### config.mk
export PLATFORM = asap7
export DESIGN_NAME = uart_rx_alu_framer
export DESIGN_NICKNAME = d
export VERILOG_FILES = /design/src/rtl/uart_pkg.sv /design/src/rtl/uart_gap_timer.sv /design/src/rtl/uart_rx_alu_framer.sv
export SDC_FILE = /design/constraint.sdc
export NUM_CORES = 1
export LEC_CHECK = 0
export BUFFER_PORTS_ARGS = -buffer_cell BUFx4_ASAP7_75t_R
export CORE_ASPECT_RATIO = 0.9
export CORE_MARGIN = 0.5
export CORE_UTILIZATION = 60
export CORNER = BC
export CTS_CLUSTER_SIZE = 16
export DETAILED_ROUTE_END_ITERATION = 10
export GPL_ROUTABILITY_DRIVEN = 0
export PLACE_DENSITY = 0.82
export SLEW_MARGIN = 20
export SYNTH_ARGS = -nofsm -noshare
export SYNTH_HDL_FRONTEND = slang
export SYNTH_HIERARCHICAL = 1
export SYNTH_MINIMUM_KEEP_SIZE = 0
export SYNTH_SLANG_ARGS = --single-unit
### constraint.sdc
# times in ps, capacitances in fF
create_clock -name i_clk -period 395 [get_ports i_clk]
set_input_delay 39.5 -clock i_clk [delete_from_list [all_inputs] [get_ports i_clk]]
set_output_delay 39.5 -clock i_clk [all_outputs]
set_load 0.5 [all_outputs]
### src/rtl/uart_pkg.sv
// uart_pkg: shared definitions for the UART receive/transmit framing path.
//   IDLE / COLLECT    : framer state encodings
//   err_code_t, ERR_* : error cause codes reported with o_err
//   frame_bytes()     : bytes in one ALU command frame (A, B, opcode)
package uart_pkg;

    localparam logic IDLE    = 1'b0;
    localparam logic COLLECT = 1'b1;

    typedef logic [1:0] err_code_t;

    localparam err_code_t ERR_NONE    = 2'b00;
    localparam err_code_t ERR_TIMEOUT = 2'b01;
    localparam err_code_t ERR_FRAME   = 2'b10;
    localparam err_code_t ERR_OVERRUN = 2'b11;

    function automatic int unsigned frame_bytes(input int unsigned op_bytes);
        return 2 * op_bytes + 1;
    endfunction

endpackage

### src/rtl/uart_gap_timer.sv
// uart_gap_timer: saturating idle-gap counter.
//   i_clk, i_rst : clock, synchronous active-low reset
//   i_clear      : restart the gap (priority over i_en)
//   i_en         : count one idle cycle
//   o_expire     : high in the idle cycle that brings the gap to TIMEOUT_CYC
// TIMEOUT_CYC = 0 disables expiry entirely.
module uart_gap_timer #(
    parameter int unsigned TIMEOUT_CYC = 100000
) (
    input  logic i_clk,
    input  logic i_rst,
    input  logic i_clear,
    input  logic i_en,
    output logic o_expire
);

    localparam int unsigned CNT_W = (TIMEOUT_CYC > 0) ? $clog2(TIMEOUT_CYC + 1) : 1;
    localparam logic [CNT_W-1:0] LIMIT = CNT_W'(TIMEOUT_CYC);
    localparam logic [CNT_W-1:0] LAST  = (TIMEOUT_CYC > 0) ? CNT_W'(TIMEOUT_CYC - 1) : '0;

    logic [CNT_W-1:0] r_cnt;

    always_ff @(posedge i_clk) begin
        if (!i_rst) begin
            r_cnt <= '0;
        end else if (i_clear) begin
            r_cnt <= '0;
        end else if (i_en && (r_cnt != LIMIT)) begin
            r_cnt <= r_cnt + CNT_W'(1);
        end
    end

    // Fires combinationally on the idle cycle whose increment would reach
    // TIMEOUT_CYC, so the owner reacts on that same edge.
    assign o_expire = (TIMEOUT_CYC != 0) && i_en && (r_cnt == LAST);

endmodule

### src/rtl/uart_rx_alu_framer.sv
// uart_rx_alu_framer: packs received UART bytes into one ALU command frame
// (operand A, operand B, opcode; operands little-endian) and presents it in
// a one-entry output slot with a valid/ready handshake.
//   i_clk, i_rst   : clock, synchronous active-low reset
//   i_data         : received byte, valid with i_done_data
//   i_done_data    : byte-received strobe
//   i_rx_err       : receiver framing/parity error strobe
//   i_ready        : ALU accepts the slot this cycle
//   o_a, o_b, o_op : command slot contents
//   o_valid        : slot occupied
//   o_err          : one-cycle error pulse, cause in o_err_code (held)
//   o_busy         : a frame is partially collected
module uart_rx_alu_framer
    import uart_pkg::*;
#(
    parameter int unsigned DBIT        = 8,
    parameter int unsigned OP_BYTES    = 2,
    parameter int unsigned TIMEOUT_CYC = 100000
) (
    input  logic                     i_clk,
    input  logic                     i_rst,
    input  logic [DBIT-1:0]          i_data,
    input  logic                     i_done_data,
    input  logic                     i_rx_err,
    input  logic                     i_ready,
    output logic [OP_BYTES*DBIT-1:0] o_a,
    output logic [OP_BYTES*DBIT-1:0] o_b,
    output logic [DBIT-1:0]          o_op,
    output logic                     o_valid,
    output logic                     o_err,
    output logic [1:0]               o_err_code,
    output logic                     o_busy
);

    localparam int unsigned FRAME_BYTES = frame_bytes(OP_BYTES);
    localparam int unsigned OP_W        = OP_BYTES * DBIT;
    localparam int unsigned IDX_W       = $clog2(FRAME_BYTES);
    localparam logic [IDX_W-1:0] IDX_LAST = IDX_W'(FRAME_BYTES - 1);

    logic             r_state;
    logic [IDX_W-1:0] r_idx;
    logic [OP_W-1:0]  r_sh_a;
    logic [OP_W-1:0]  r_sh_b;
    logic [OP_W-1:0]  r_a;
    logic [OP_W-1:0]  r_b;
    logic [DBIT-1:0]  r_op;
    logic             r_valid;
    logic             r_err;
    err_code_t        r_err_code;

    logic w_collect;
    logic w_strobe;
    logic w_slot_free;
    logic w_expire;

    assign w_collect   = (r_state == COLLECT);
    // An error in the same cycle as a byte discards that byte.
    assign w_strobe    = i_done_data & ~i_rx_err;
    assign w_slot_free = ~r_valid | i_ready;

    uart_gap_timer #(
        .TIMEOUT_CYC(TIMEOUT_CYC)
    ) u_gap_timer (
        .i_clk   (i_clk),
        .i_rst   (i_rst),
        .i_clear (~w_collect | i_done_data | i_rx_err),
        .i_en    (w_collect & ~i_done_data & ~i_rx_err),
        .o_expire(w_expire)
    );

    // Shadow capture: r_idx is 0 in IDLE, so the first byte lands at index 0.
    always_ff @(posedge i_clk) begin
        if (!i_rst) begin
            r_sh_a <= '0;
            r_sh_b <= '0;
        end else if (w_strobe) begin
            for (int unsigned k = 0; k < OP_BYTES; k++) begin
                if (r_idx == IDX_W'(k))
                    r_sh_a[DBIT*k +: DBIT] <= i_data;
                if (r_idx == IDX_W'(k + OP_BYTES))
                    r_sh_b[DBIT*k +: DBIT] <= i_data;
            end
        end
    end

    always_ff @(posedge i_clk) begin
        if (!i_rst) begin
            r_state    <= IDLE;
            r_idx      <= '0;
            r_a        <= '0;
            r_b        <= '0;
            r_op       <= '0;
            r_valid    <= 1'b0;
            r_err      <= 1'b0;
            r_err_code <= ERR_NONE;
        end else begin
            r_err <= 1'b0;
            // Consumption; a load later in this block takes precedence.
            if (r_valid && i_ready)
                r_valid <= 1'b0;

            if (r_state == IDLE) begin
                if (i_rx_err) begin
                    r_err      <= 1'b1;
                    r_err_code <= ERR_FRAME;
                end else if (i_done_data) begin
                    r_state <= COLLECT;
                    r_idx   <= IDX_W'(1);
                end
            end else begin
                if (i_rx_err) begin
                    r_state    <= IDLE;
                    r_idx      <= '0;
                    r_err      <= 1'b1;
                    r_err_code <= ERR_FRAME;
                end else if (i_done_data) begin
                    if (r_idx == IDX_LAST) begin
                        r_state <= IDLE;
                        r_idx   <= '0;
                        if (w_slot_free) begin
                            // Opcode bypasses the shadows; operands are complete.
                            r_a     <= r_sh_a;
                            r_b     <= r_sh_b;
                            r_op    <= i_data;
                            r_valid <= 1'b1;
                        end else begin
                            r_err      <= 1'b1;
                            r_err_code <= ERR_OVERRUN;
                        end
                    end else begin
                        r_idx <= r_idx + IDX_W'(1);
                    end
                end else if (w_expire) begin
                    r_state    <= IDLE;
                    r_idx      <= '0;
                    r_err      <= 1'b1;
                    r_err_code <= ERR_TIMEOUT;
                end
            end
        end
    end

    assign o_a        = r_a;
    assign o_b        = r_b;
    assign o_op       = r_op;
    assign o_valid    = r_valid;
    assign o_err      = r_err;
    assign o_err_code = r_err_code;
    assign o_busy     = w_collect;

endmodule

== After elaboration in Yosys (flattened, before gate mapping) ==
Index checks and enable logic that the tools add are counted.
W data, S select, Z words.

* Memories kept: 0
* Bits in read-only memories: 0
* Bits in latches: 0
* Register bits after elaboration: 97
* Bits in writable memories: 0

* Reduce and logical (&&, ||, !) cells: 15
* Multipliers: 0
* Div/mod/pow operators: 0
* $add $sub $neg: 2
* Shift operators: 0
* Equality and inequality tests: 9
* Multiplexer cells: 34
* Bitwise operators: 11
* $lt $le $gt $ge: 0

{| class="wikitable"
|+ Operators by type and width
! kind !! count
|-
| $mux W3 || 7
|-
| $mux W1 || 20
|-
| $add A17 B1 Y17 const B || 1
|-
| $eq A17 B17 Y1 const B || 1
|-
| $ne A17 B17 Y1 const B || 1
|-
| $mux W2 || 7
|-
| $reduce_and A2 Y1 || 4
|-
| $eq A3 B2 Y1 const B || 2
|-
| $not A1 Y1 || 5
|-
| $reduce_and A5 Y1 || 1
|-
| $reduce_and A4 Y1 || 1
|-
| $reduce_bool A2 Y1 || 2
|-
| $add A3 B1 Y3 const B || 1
|-
| $and A1 B1 Y1 || 3
|-
| $eq A3 B1 Y1 const B || 1
|-
| $eq A3 B3 Y1 const B || 1
|-
| $logic_and A1 B1 Y1 || 3
|-
| $logic_not A3 Y1 || 1
|-
| $ne A3 B1 Y1 const B || 1
|-
| $ne A3 B3 Y1 const B || 1
|-
| $or A1 B1 Y1 || 3
|-
| $reduce_and A3 Y1 || 1
|-
| $reduce_bool A3 Y1 || 1
|-
| $ne A2 B1 Y1 const B || 1
|-
| $reduce_or A2 Y1 || 1
|}

== Logic depth before layout (Yosys ltp) ==
Gate-level depths: netlist of run 1.

* Depth in word-level cells: 8
* Depth in mapped cells: 12

== Cells and area by module ==
The synthesis of run 1 kept the hierarchy.

{| class="wikitable"
|+ Modules (own cells, without submodules)
! module !! area an instance (sq um) !! cells each !! times used
|-
| uart_rx_alu_framer || 49.616 || 382 || 1
|-
| uart_gap_timer || 13.093 || 99 || 1
|}

== Least setup slack after synthesis of run 1 ==
OpenSTA, ideal clock, no wires.

* Kind: input-to-reg
* Start: in i_rx_err
* End: reg r_err_code[0] (netlist: o_err_code[0])
* Stages on the path: 12
* Setup time: 7.7 ps
* Arrival: 245.0 ps
* Slack: 142.3 ps
* Buffers on the path: 2
* Cells stage by stage: BUFx6f OR3x1 INVx1 INVx1 BUFx2 OR3x1 INVx1 AND4x1 INVx1 OR3x1 AND5x1 AO21x1

* Word-level cells in the longest chain between the ends: 5
* Elaborated cells between the ends (all ways): 10
* Classes of those cells: eq/ne: 2; mux: 2; bitwise: 2; reduce/logical: 4

{| class="wikitable"
|+ Ends and longest elaborated chain
! item !! line !! RTL
|-
| start: declaration || uart_rx_alu_framer.sv:24 || <nowiki>input logic i_rx_err,</nowiki>
|-
| $not A1 Y1 (no source line) || -- ||
|-
| $and A1 B1 Y1 || uart_rx_alu_framer.sv:67 || <nowiki>.i_en (w_collect & ~i_done_data & ~i_rx_err),</nowiki>
|-
| $logic_and A1 B1 Y1 || uart_gap_timer.sv:35 || <nowiki>assign o_expire = (TIMEOUT_CYC != 0) && i_en && (r_cnt == LAST);</nowiki>
|-
| via w_expire || uart_rx_alu_framer.sv:54 || <nowiki>logic w_expire;</nowiki>
|-
| $reduce_bool A3 Y1 (no source line) || -- ||
|-
| $reduce_and A4 Y1 (no source line) || -- ||
|-
| end signal: assignment || uart_rx_alu_framer.sv:95 || <nowiki>r_err_code <= ERR_NONE;</nowiki>
|-
| end signal: assignment || uart_rx_alu_framer.sv:105 || <nowiki>r_err_code <= ERR_FRAME;</nowiki>
|-
| end signal: assignment || uart_rx_alu_framer.sv:115 || <nowiki>r_err_code <= ERR_FRAME;</nowiki>
|-
| end: declaration || uart_rx_alu_framer.sv:49 || <nowiki>err_code_t r_err_code;</nowiki>
|}

The timed path passes the listed nets, and every way through them passes these cells.
A chain may end at the register's enable or synchronous reset.

== Worst setup path in the final report of run 1 ==
* Start: reg r_state (netlist: o_busy)
* End: reg r_err_code[1] (netlist: o_err_code[1])

* Word-level cells in the longest chain between the ends: 5
* Elaborated cells between the ends (all ways): 7
* Classes of those cells: mux: 1; bitwise: 2; reduce/logical: 4

{| class="wikitable"
|+ Ends and longest elaborated chain
! item !! line !! RTL
|-
| start: declaration || uart_rx_alu_framer.sv:40 || <nowiki>logic r_state;</nowiki>
|-
| start signal: assignment || uart_rx_alu_framer.sv:88 || <nowiki>r_state <= IDLE;</nowiki>
|-
| start signal: assignment || uart_rx_alu_framer.sv:107 || <nowiki>r_state <= COLLECT;</nowiki>
|-
| start signal: assignment || uart_rx_alu_framer.sv:112 || <nowiki>r_state <= IDLE;</nowiki>
|-
| $and A1 B1 Y1 (2 in series) || uart_rx_alu_framer.sv:67 ||
|-
| $logic_and A1 B1 Y1 || uart_gap_timer.sv:35 ||
|-
| via w_expire || uart_rx_alu_framer.sv:54 ||
|-
| $reduce_bool A3 Y1 (no source line) || -- ||
|-
| $reduce_and A4 Y1 (no source line) || -- ||
|}

The timed path passes the listed nets, and every way through them passes these cells.

==> results of run 1 <==
[sequential cells by signal, indices dropped and copies added (netlist names)]
register / cells
o_err_code: 2
o_b: 16
u_gap_timer/r_cnt: 17
r_sh_a: 16
o_a: 16
o_valid: 1
r_sh_b: 16
o_err: 1
o_busy: 1
r_idx: 3
o_op: 8
[cells in the mapped netlist, drive strengths merged (5+ instances only)]
library cell  number  area share
OR5                8       0.015
BUF               34       0.062
NAND2             83        0.12
AND2               8       0.011
AND4               5      0.0081
INV               94       0.066
OR3               10       0.015
AO21               5      0.0072
OR4                6       0.010
AND3              14       0.020
OA211             75        0.14
DFFHQN            97        0.45
OR2                7       0.010
AND5               5      0.0093
NOR2              10       0.014
[path summary, 6_finish.rpt]
path                                             end  slack [ps]  cells past startpoint
worst min-delay path                         o_op[5]          17                      2
worst max-delay path                   o_err_code[1]         120                     10
worst max register to register         o_err_code[1]         120                     10
worst min register to register  u_gap_timer/r_cnt[0]          48                      1
[cell families (layout without fill, tap and decap cells)]
family,Yosys count,after routing,share of synthesized area
AOI/OAI and AO/OA,97,97,0.186
xor gates and xnor gates,2,2,0.00512
buffers and inverters,128,169,0.127
DFF,97,97,0.451
and+or+nand+nor,157,157,0.230
[per-stage QoR]
step | cell area (µm²) | setup slack [ps] | util | hold WS, ps | cells
3_3_place_gp | 66.9 | 126 | 0.662 | 45.8 | 576
2_1_floorplan | 62.7 | 142 | - | 43.4 | 481
5_1_grt | 69.0 | 111 | 0.683 | 15.4 | 592
3_5_place_dp | 66.9 | 121 | 0.662 | 47.2 | 576
4_1_cts | 69.0 | 122 | 0.683 | 15.8 | 592
6_report | 69.0 | 120 | 0.683 | 16.6 | 592
[worst max-delay path, stage by stage, from the launching register on]
cell,delay (ps)
DFFHQNx1,59
OR3x1,31
INVx1,13
INVx1,27
OR3x1,34
INVx1,9
AND4x1,27
INVx1,10
OR3x1,25
AND4x1,16
AOI211x1,10
[layer usage]
layer  GRT usage  vias up  part of all wire
M3         0.200      210              0.48
M4        0.0274       44             0.092
M6             0        0                 0
M7             0        -                 0
M2         0.244     2181              0.40
M1             -     1657                 -
M5        0.0257        0             0.028
[final cells by class]
class | count | area (µm²) | share of cell area
multi-input cells | 256 | 26.4 | 0.383
inverters | 94 | 4.11 | 0.0596
well taps | 70 | 2.04 | 0.0296
repair buffers | 59 | 5.99 | 0.0868
clock buffers | 10 | 1.04 | 0.0150
flip-flops and latches | 97 | 28.3 | 0.410
clock inverters | 6 | 1.11 | 0.0161
[power by group through the flow]
stage          Sequential, W  Combinational [W]  Clock (W)
2_1_floorplan       0.000392          0.0000284          0
3_3_place_gp        0.000393          0.0000334          0
3_5_place_dp        0.000393          0.0000338          0
4_1_cts             0.000378          0.0000340   0.000222
5_1_grt             0.000379          0.0000358   0.000232
6_report            0.000378          0.0000340   0.000221
==> flow_summary.ini, run 1 <==
[run_status]
outcome = finished clean

[timing]
slew_headroom = 0.596
finalCriticalPeriod_ps = 275
setup_viol = 0
hold_viol = 0
finClkSkew_ps = 3.46
rsz0062_at_grt = false
slew_viol_final = 0
timing.fmax_mhz = 3630
post-route-period-util = 0.697
final.setup.tns_ps = 0
worstMarginPinSlew_ps = 129

[routing]
m4_length_um = 92
wl_m3_um = 480
num_vias = 4092
ant_nets = 0
drt_iter0_drc = 118
drc = 0
first_pass_iters = 4
drt-total-wl_mm = 1.00
m2Wirelength_um = 398
wl_per_cell_um = 1.69
vias_per_cell = 6.91

[setup_path]
startpoint = o_busy
start_kind = flop
worstReg2RegStart = o_busy
path_max_fanout = 11
setup.worst_path.end_class = flop
required_ps = 432
critical_path_arrival_ps = 312
path_class = flop to flop

[clock_tree]
cts.sinks = 97
cts.repair.resized = 0
root_buffer = BUFx4
cts_tree = done
htreeDepth = 3
clk_pin_slew_ps = 23
cts_buffer_depth = 2
clock_latency_ps = 49
cts_setup_buffers = 0
cts_buffers = 9
holdBufCountCts = 0

[cells_and_area]
final_common_cell = DFFHQNx1
drive_above_1_share = 0.343
diodes = 0
final_cell_mix = DFFHQNx1, INVx1, NAND2x1
areaGrowthSynthToFinish_pct = 10.1
nets = 530
n_fill_cell = 504

[global_routing]
gr-total-overflow = 0
grtUsageTotal = 0.102
grt_start_max_net_pins = 84
first_global_vias = 3713
grt_first_pass_wirelength_mm = 1.66

[synthesis]
netlist_area_um2 = 62.7
syn_avg_cell_area_um2 = 0.130
ys_types = 33
syn_inst = 481
ys_seq_elements = 97
synth-main-ff-cell = DFFHQNx1
syn_nets = 494
synth_warnings = 33
async_flop_share = 0
ys_seq_area_frac = 0.451

[die]
core_um2 = 101
die_w_um = 11.8
num_rows = 35
top_level_ports = 58
fp.dieArea_um2 = 126
die_h_um = 10.7
initial_utilization = 0.621

[pwr]
cellPowerDensity_nw_per_um2 = 9180
ir_drop_v = 0.00382
pwr-share-seq = 0.597
p_total_w = 0.000634
p_sw_w = 0.000168
power.internal_w = 0.000465
power.leakage_nw = 43.6
combPwrFrac = 0.054
sw_frac_of_total = 0.265
p_clk_frac = 0.349

[place]
hpwl_um = 674
port_buffers = 57

[hold_path]
hold_class = primary input to flop
hold_path_startpoint = i_data[5]

[run]
max_cap_violations = 0
(Power assumes the default switching activity.)
==> run 2: changes to the inputs <==
--- a/config.mk
+++ b/config.mk
@@ -8,12 +8,12 @@
 export BUFFER_PORTS_ARGS = -buffer_cell BUFx4_ASAP7_75t_R
 export CORE_ASPECT_RATIO = 0.9
 export CORE_MARGIN = 0.5
-export CORE_UTILIZATION = 60
+export CORE_UTILIZATION = 53
 export CORNER = BC
 export CTS_CLUSTER_SIZE = 16
 export DETAILED_ROUTE_END_ITERATION = 10
 export GPL_ROUTABILITY_DRIVEN = 0
-export PLACE_DENSITY = 0.82
+export PLACE_DENSITY = 0.77
 export SLEW_MARGIN = 20
 export SYNTH_ARGS = -nofsm -noshare
 export SYNTH_HDL_FRONTEND = slang
==> constraint.sdc (replaced) <==
# times in ps, capacitances in fF
create_clock -name i_clk -period 228 [get_ports i_clk]
set_input_delay 22.8 -clock i_clk [delete_from_list [all_inputs] [get_ports i_clk]]
set_output_delay 22.8 -clock i_clk [all_outputs]
set_load 0.5 [all_outputs]
==> flow_summary.ini, run 2 (synthesis gave the netlist of run 1 again) <==
[pwr]
combPwrFrac = 0.059
p_sw_w = 0.000279
pwr-share-seq = 0.550
ir_drop_v = 0.00614
p_total_w = 0.00119
power.leakage_nw = 47.6
power.internal_w = 0.000909
sw_frac_of_total = 0.235
cellPowerDensity_nw_per_um2 = 16400
p_clk_frac = 0.392

[setup_path]
rr_endpoint = o_err_code[1]
start_kind = flop
r2r_slack_ps = 14
max_stage_delay_ps = 41
path_class = flop to flop
setup.worst_path.end_class = flop
ff2ff_path_depth = 10
cp_common_cell = INVx1
critical_path_arrival_ps = 255
crit_slowest_cell = DFFHQNx1
required_ps = 269
worstReg2RegStart = o_busy
path_max_fanout = 3
path_cells = OR3x1, INVx1, INVx1, OR3x1, INVx1, AND4x1, INVx1, OR3x1, AND4x1, AOI211x1

[routing]
wl_m3_um = 476
ant_nets = 0
drc = 0
drt_iter0_drc = 118
wl_per_cell_um = 1.59
first_pass_iters = 4
drt-total-wl_mm = 1.00
vias_per_cell = 6.63
num_vias = 4169
m2Wirelength_um = 416
m4_length_um = 80
highest_layer = M5

[place]
port_buffers = 57
hpwl_um = 685
place_area_um2 = 69.0
place_ws_ps = 10.5

[die]
fp.dieArea_um2 = 141
top_level_ports = 58
core_um2 = 117
die_w_um = 12.5
num_rows = 38
initial_utilization = 0.536
die_h_um = 11.3

[hold_path]
hold_end = o_valid
hold_path_startpoint = i_ready
hold_depth = 4
hold_class = primary input to flop

[cells_and_area]
nets = 562
fin_area_um2 = 72.4
multi_input_area_um2 = 26.4
final_common_cell = DFFHQNx1
final_cell_mix = DFFHQNx1, INVx1, NAND2x1
n_fill_cell = 621
regMostFlops = u_gap_timer/r_cnt
areaGrowthSynthToFinish_pct = 15.5
diodes = 0
seqCellArea_um2 = 28.3
drive_above_1_share = 0.380
final_core_util = 0.619
largest_reg_flops = 17

[timing]
hold_viol = 0
finalCriticalPeriod_ps = 214
slew_headroom = 0.618
timing.fmax_mhz = 4680
worstMarginPinSlew_ps = 122
setup_viol = 0
slew_viol_final = 0
rsz0062_at_grt = false
setup_slack_ps = 14.4
holdWs_ps = 10.6
post-route-period-util = 0.937
finClkSkew_ps = 3.27

[global_routing]
grt_first_pass_wirelength_mm = 1.67
grtUsageTotal = 0.0925
first_global_vias = 3776
grt_start_max_net_pins = 76
gr-total-overflow = 0

[run]
max_cap_violations = 0

[clock_tree]
cts.sinks = 97
htreeDepth = 3
cts_buffers = 9
cts_setup_buffers = 0
root_buffer = BUFx4
clk_pin_slew_ps = 22
cts_buffer_depth = 2
cts_tree = done
clock_latency_ps = 49

[run_status]
outcome = finished clean
-- run 2: changes by cell type in the layout (fill, tap and decap cells not counted) --
| cell | delta |
|---|---|
| BUFx2 | +10 |
| BUFx4f | -1 |
| BUFx3 | +21 |
| INVx8 | -1 |
| INVx5 | -1 |
| BUFx24 | +2 |
| BUFx6f | +1 |
-- run 2: stage by stage --
stage / setup TNS (ps) / cells
floorplan: -89.1 / 481
global placement: 0 / 604
detailed placement: 0 / 604
CTS: 0 / 626
global route: 0 / 629
finish: 0 / 629
-- run 2: cell type report --
cell class,count,share of cell area
flip-flops and latches,97,0.391
inverters,94,0.0568
clock inverters,4,0.0119
multi-input cells,256,0.365
repair buffers,91,0.120
well taps,76,0.0306
clock buffers,11,0.0248
-- run 2: power by group through the flow --
stage               logic (W)  registers (W)  clock network (W)
floorplan           0.0000494       0.000679                  0
global placement    0.0000650       0.000679                  0
detailed placement  0.0000656       0.000679                  0
CTS                 0.0000686       0.000653           0.000471
global route        0.0000735       0.000654           0.000486
finish              0.0000698       0.000653           0.000465
-- run 2: worst max path at each step --
stage	start	endpoint	cells past startpoint	slack (ps)
after CTS	o_busy	o_err_code[1]	10	15
after detailed placement	i_rx_err	r_idx[0]	11	11
after global placement	i_rx_err	r_idx[0]	11	12
after global routing	o_busy	o_err_code[1]	10	6
after floorplan	o_busy	r_idx[0]	12	-18
final	o_busy	o_err_code[1]	10	14
-- run 2: worst max-delay path: cells and delay by family, from the launching register on --
kind            cells  cell delay (ps)
buf+inv             4               36
flops               1               41
compound gates      1               10
simple gates        5              118
-- run 2: per-layer routing --
metal	up-vias	global-route usage
M1	1720	-
M2	2192	0.224
M3	211	0.174
M4	46	0.0263
M5	0	0.0310
M6	0	0
M7	-	0
-- run 2: repair_timing --
action | 4_1_cts | 5_1_grt
endpoints found under the setup margin | 0 | 0
gates resized for setup | 0 | 0
hold buffers | 7 | 3
endpoints found under the hold margin | 19 | 10
==> run 3: changes to the inputs <==
--- a/config.mk
+++ b/config.mk
@@ -8,12 +8,12 @@
 export BUFFER_PORTS_ARGS = -buffer_cell BUFx4_ASAP7_75t_R
 export CORE_ASPECT_RATIO = 0.9
 export CORE_MARGIN = 0.5
-export CORE_UTILIZATION = 53
+export CORE_UTILIZATION = 45
 export CORNER = BC
 export CTS_CLUSTER_SIZE = 16
 export DETAILED_ROUTE_END_ITERATION = 10
 export GPL_ROUTABILITY_DRIVEN = 0
-export PLACE_DENSITY = 0.77
+export PLACE_DENSITY = 0.67
 export SLEW_MARGIN = 20
 export SYNTH_ARGS = -nofsm -noshare
 export SYNTH_HDL_FRONTEND = slang
==> flow_summary.ini, run 3 (synthesis gave the netlist of run 1 again) <==
[routing]
ant_nets = 0
wl_per_cell_um = 1.60
drt-total-wl_mm = 1.02
first_pass_iters = 4
num_vias = 4196
vias_per_cell = 6.61
drc = 0
drt_iter0_drc = 114

[clock_tree]
clk_pin_slew_ps = 21
cts.sinks = 97
cts_buffer_depth = 2
cts_tree = done
cts_buffers = 9
root_buffer = BUFx4
clock_latency_ps = 49
cts_setup_buffers = 0
htreeDepth = 3

[pwr]
pwr-share-seq = 0.582
ir_drop_v = 0.00490
p_total_w = 0.00112
sw_frac_of_total = 0.231
p_sw_w = 0.000260
p_clk_frac = 0.357
cellPowerDensity_nw_per_um2 = 15600
combPwrFrac = 0.061
power.internal_w = 0.000863
power.leakage_nw = 47.4

[cells_and_area]
areaGrowthSynthToFinish_pct = 14.5
largest_reg_flops = 17
final_cell_mix = DFFHQNx1, INVx1, NAND2x1
regMostFlops = u_gap_timer/r_cnt
final_core_util = 0.524
final_common_cell = DFFHQNx1
drive_above_1_share = 0.380
diodes = 0
nets = 561
fin_area_um2 = 71.8

[global_routing]
grt_first_pass_wirelength_mm = 1.72
grtUsageTotal = 0.0801
gr-total-overflow = 0
first_global_vias = 3930
grt_start_max_net_pins = 47

[timing]
slew_viol_final = 0
hold_viol = 0
slew_headroom = 0.794
final.setup.tns_ps = 0
finClkSkew_ps = 3.05
finalCriticalPeriod_ps = 214
setup_viol = 0
timing.fmax_mhz = 4670
rsz0062_at_grt = false
post-route-period-util = 0.939
worstMarginPinSlew_ps = 65.9

[die]
die_w_um = 13.4
fp.dieArea_um2 = 164
die_h_um = 12.2
core_um2 = 137
top_level_ports = 58
num_rows = 41
initial_utilization = 0.458

[setup_path]
setup.worst_path.end_class = flop
path_class = flop to flop
start_kind = flop
critical_path_arrival_ps = 254
path_max_fanout = 3
required_ps = 268

[place]
hpwl_um = 686
place_area_um2 = 69.3
port_buffers = 57

[hold_path]
hold_class = primary input to flop

[run_status]
outcome = finished clean

[run]
max_cap_violations = 0
==> run 3: cell type report <==
cell class / count / area, µm²
Clock buffer: 13 / 1.62
Clock inverter: 3 / 0.248
Fill cell: 725 / 65.1
Inverter: 94 / 4.11
Multi-Input combinational cell: 256 / 26.4
Sequential cell: 97 / 28.3
Tap cell: 82 / 2.39
Timing Repair Buffer: 90 / 8.69
==> run 3: critical path, stage by stage (launching register included) <==
cell	delay, ps
DFFHQNx1	40
OR3x1	25
INVx1	9
INVx1	8
OR3x1	27
INVx1	8
AND4x1	26
INVx1	10
OR3x1	26
AND4x1	15
AOI211x1	10
==> run 3: stage by stage <==
step | cells | hold slack (ps) | worst slack (ps)
3_5_place_dp | 610 | 48.1 | 8.18
4_1_cts | 633 | 0.471 | 14.8
6_report | 635 | 11.1 | 13.8
2_1_floorplan | 481 | 33.9 | -18.2
5_1_grt | 635 | 9.66 | 2.00
3_3_place_gp | 610 | 47.0 | 12.0
==> run 3: path summary, 6_finish.rpt <==
kind                    startpoint                     to  slack [ps]  cells past startpoint
max                         o_busy          o_err_code[1]          14                     10
min                        i_ready                o_valid          11                      4
max reg2reg                 o_busy          o_err_code[1]          14                     10
min reg2reg  u_gap_timer/r_cnt[16]  u_gap_timer/r_cnt[16]          48                      2
==> run 3: routing by layer <==
metal	GRT usage	vias to the layer above	routed length, µm
M1	-	1719	-
M2	0.185	2268	428
M3	0.156	156	492
M4	0.0218	51	58
M5	0.0311	2	36
M6	0	0	0
M7	0	-	0
==> run 3: repair_timing <==
item,4_1_cts,5_1_grt
endpoints found under the setup margin,0,0
hold buffers,7,2
gates resized for setup,0,0
endpoints found under the hold margin,24,8
==> run 3: power groups by stage <==
stage / logic [W] / registers [W] / clock network [W]
floorplan: 0.0000494 / 0.000679 / 0
detailed placement: 0.0000651 / 0.000679 / 0
global placement: 0.0000649 / 0.000679 / 0
finish: 0.0000683 / 0.000653 / 0.000401
global route: 0.0000727 / 0.000654 / 0.000426
CTS: 0.0000679 / 0.000653 / 0.000409
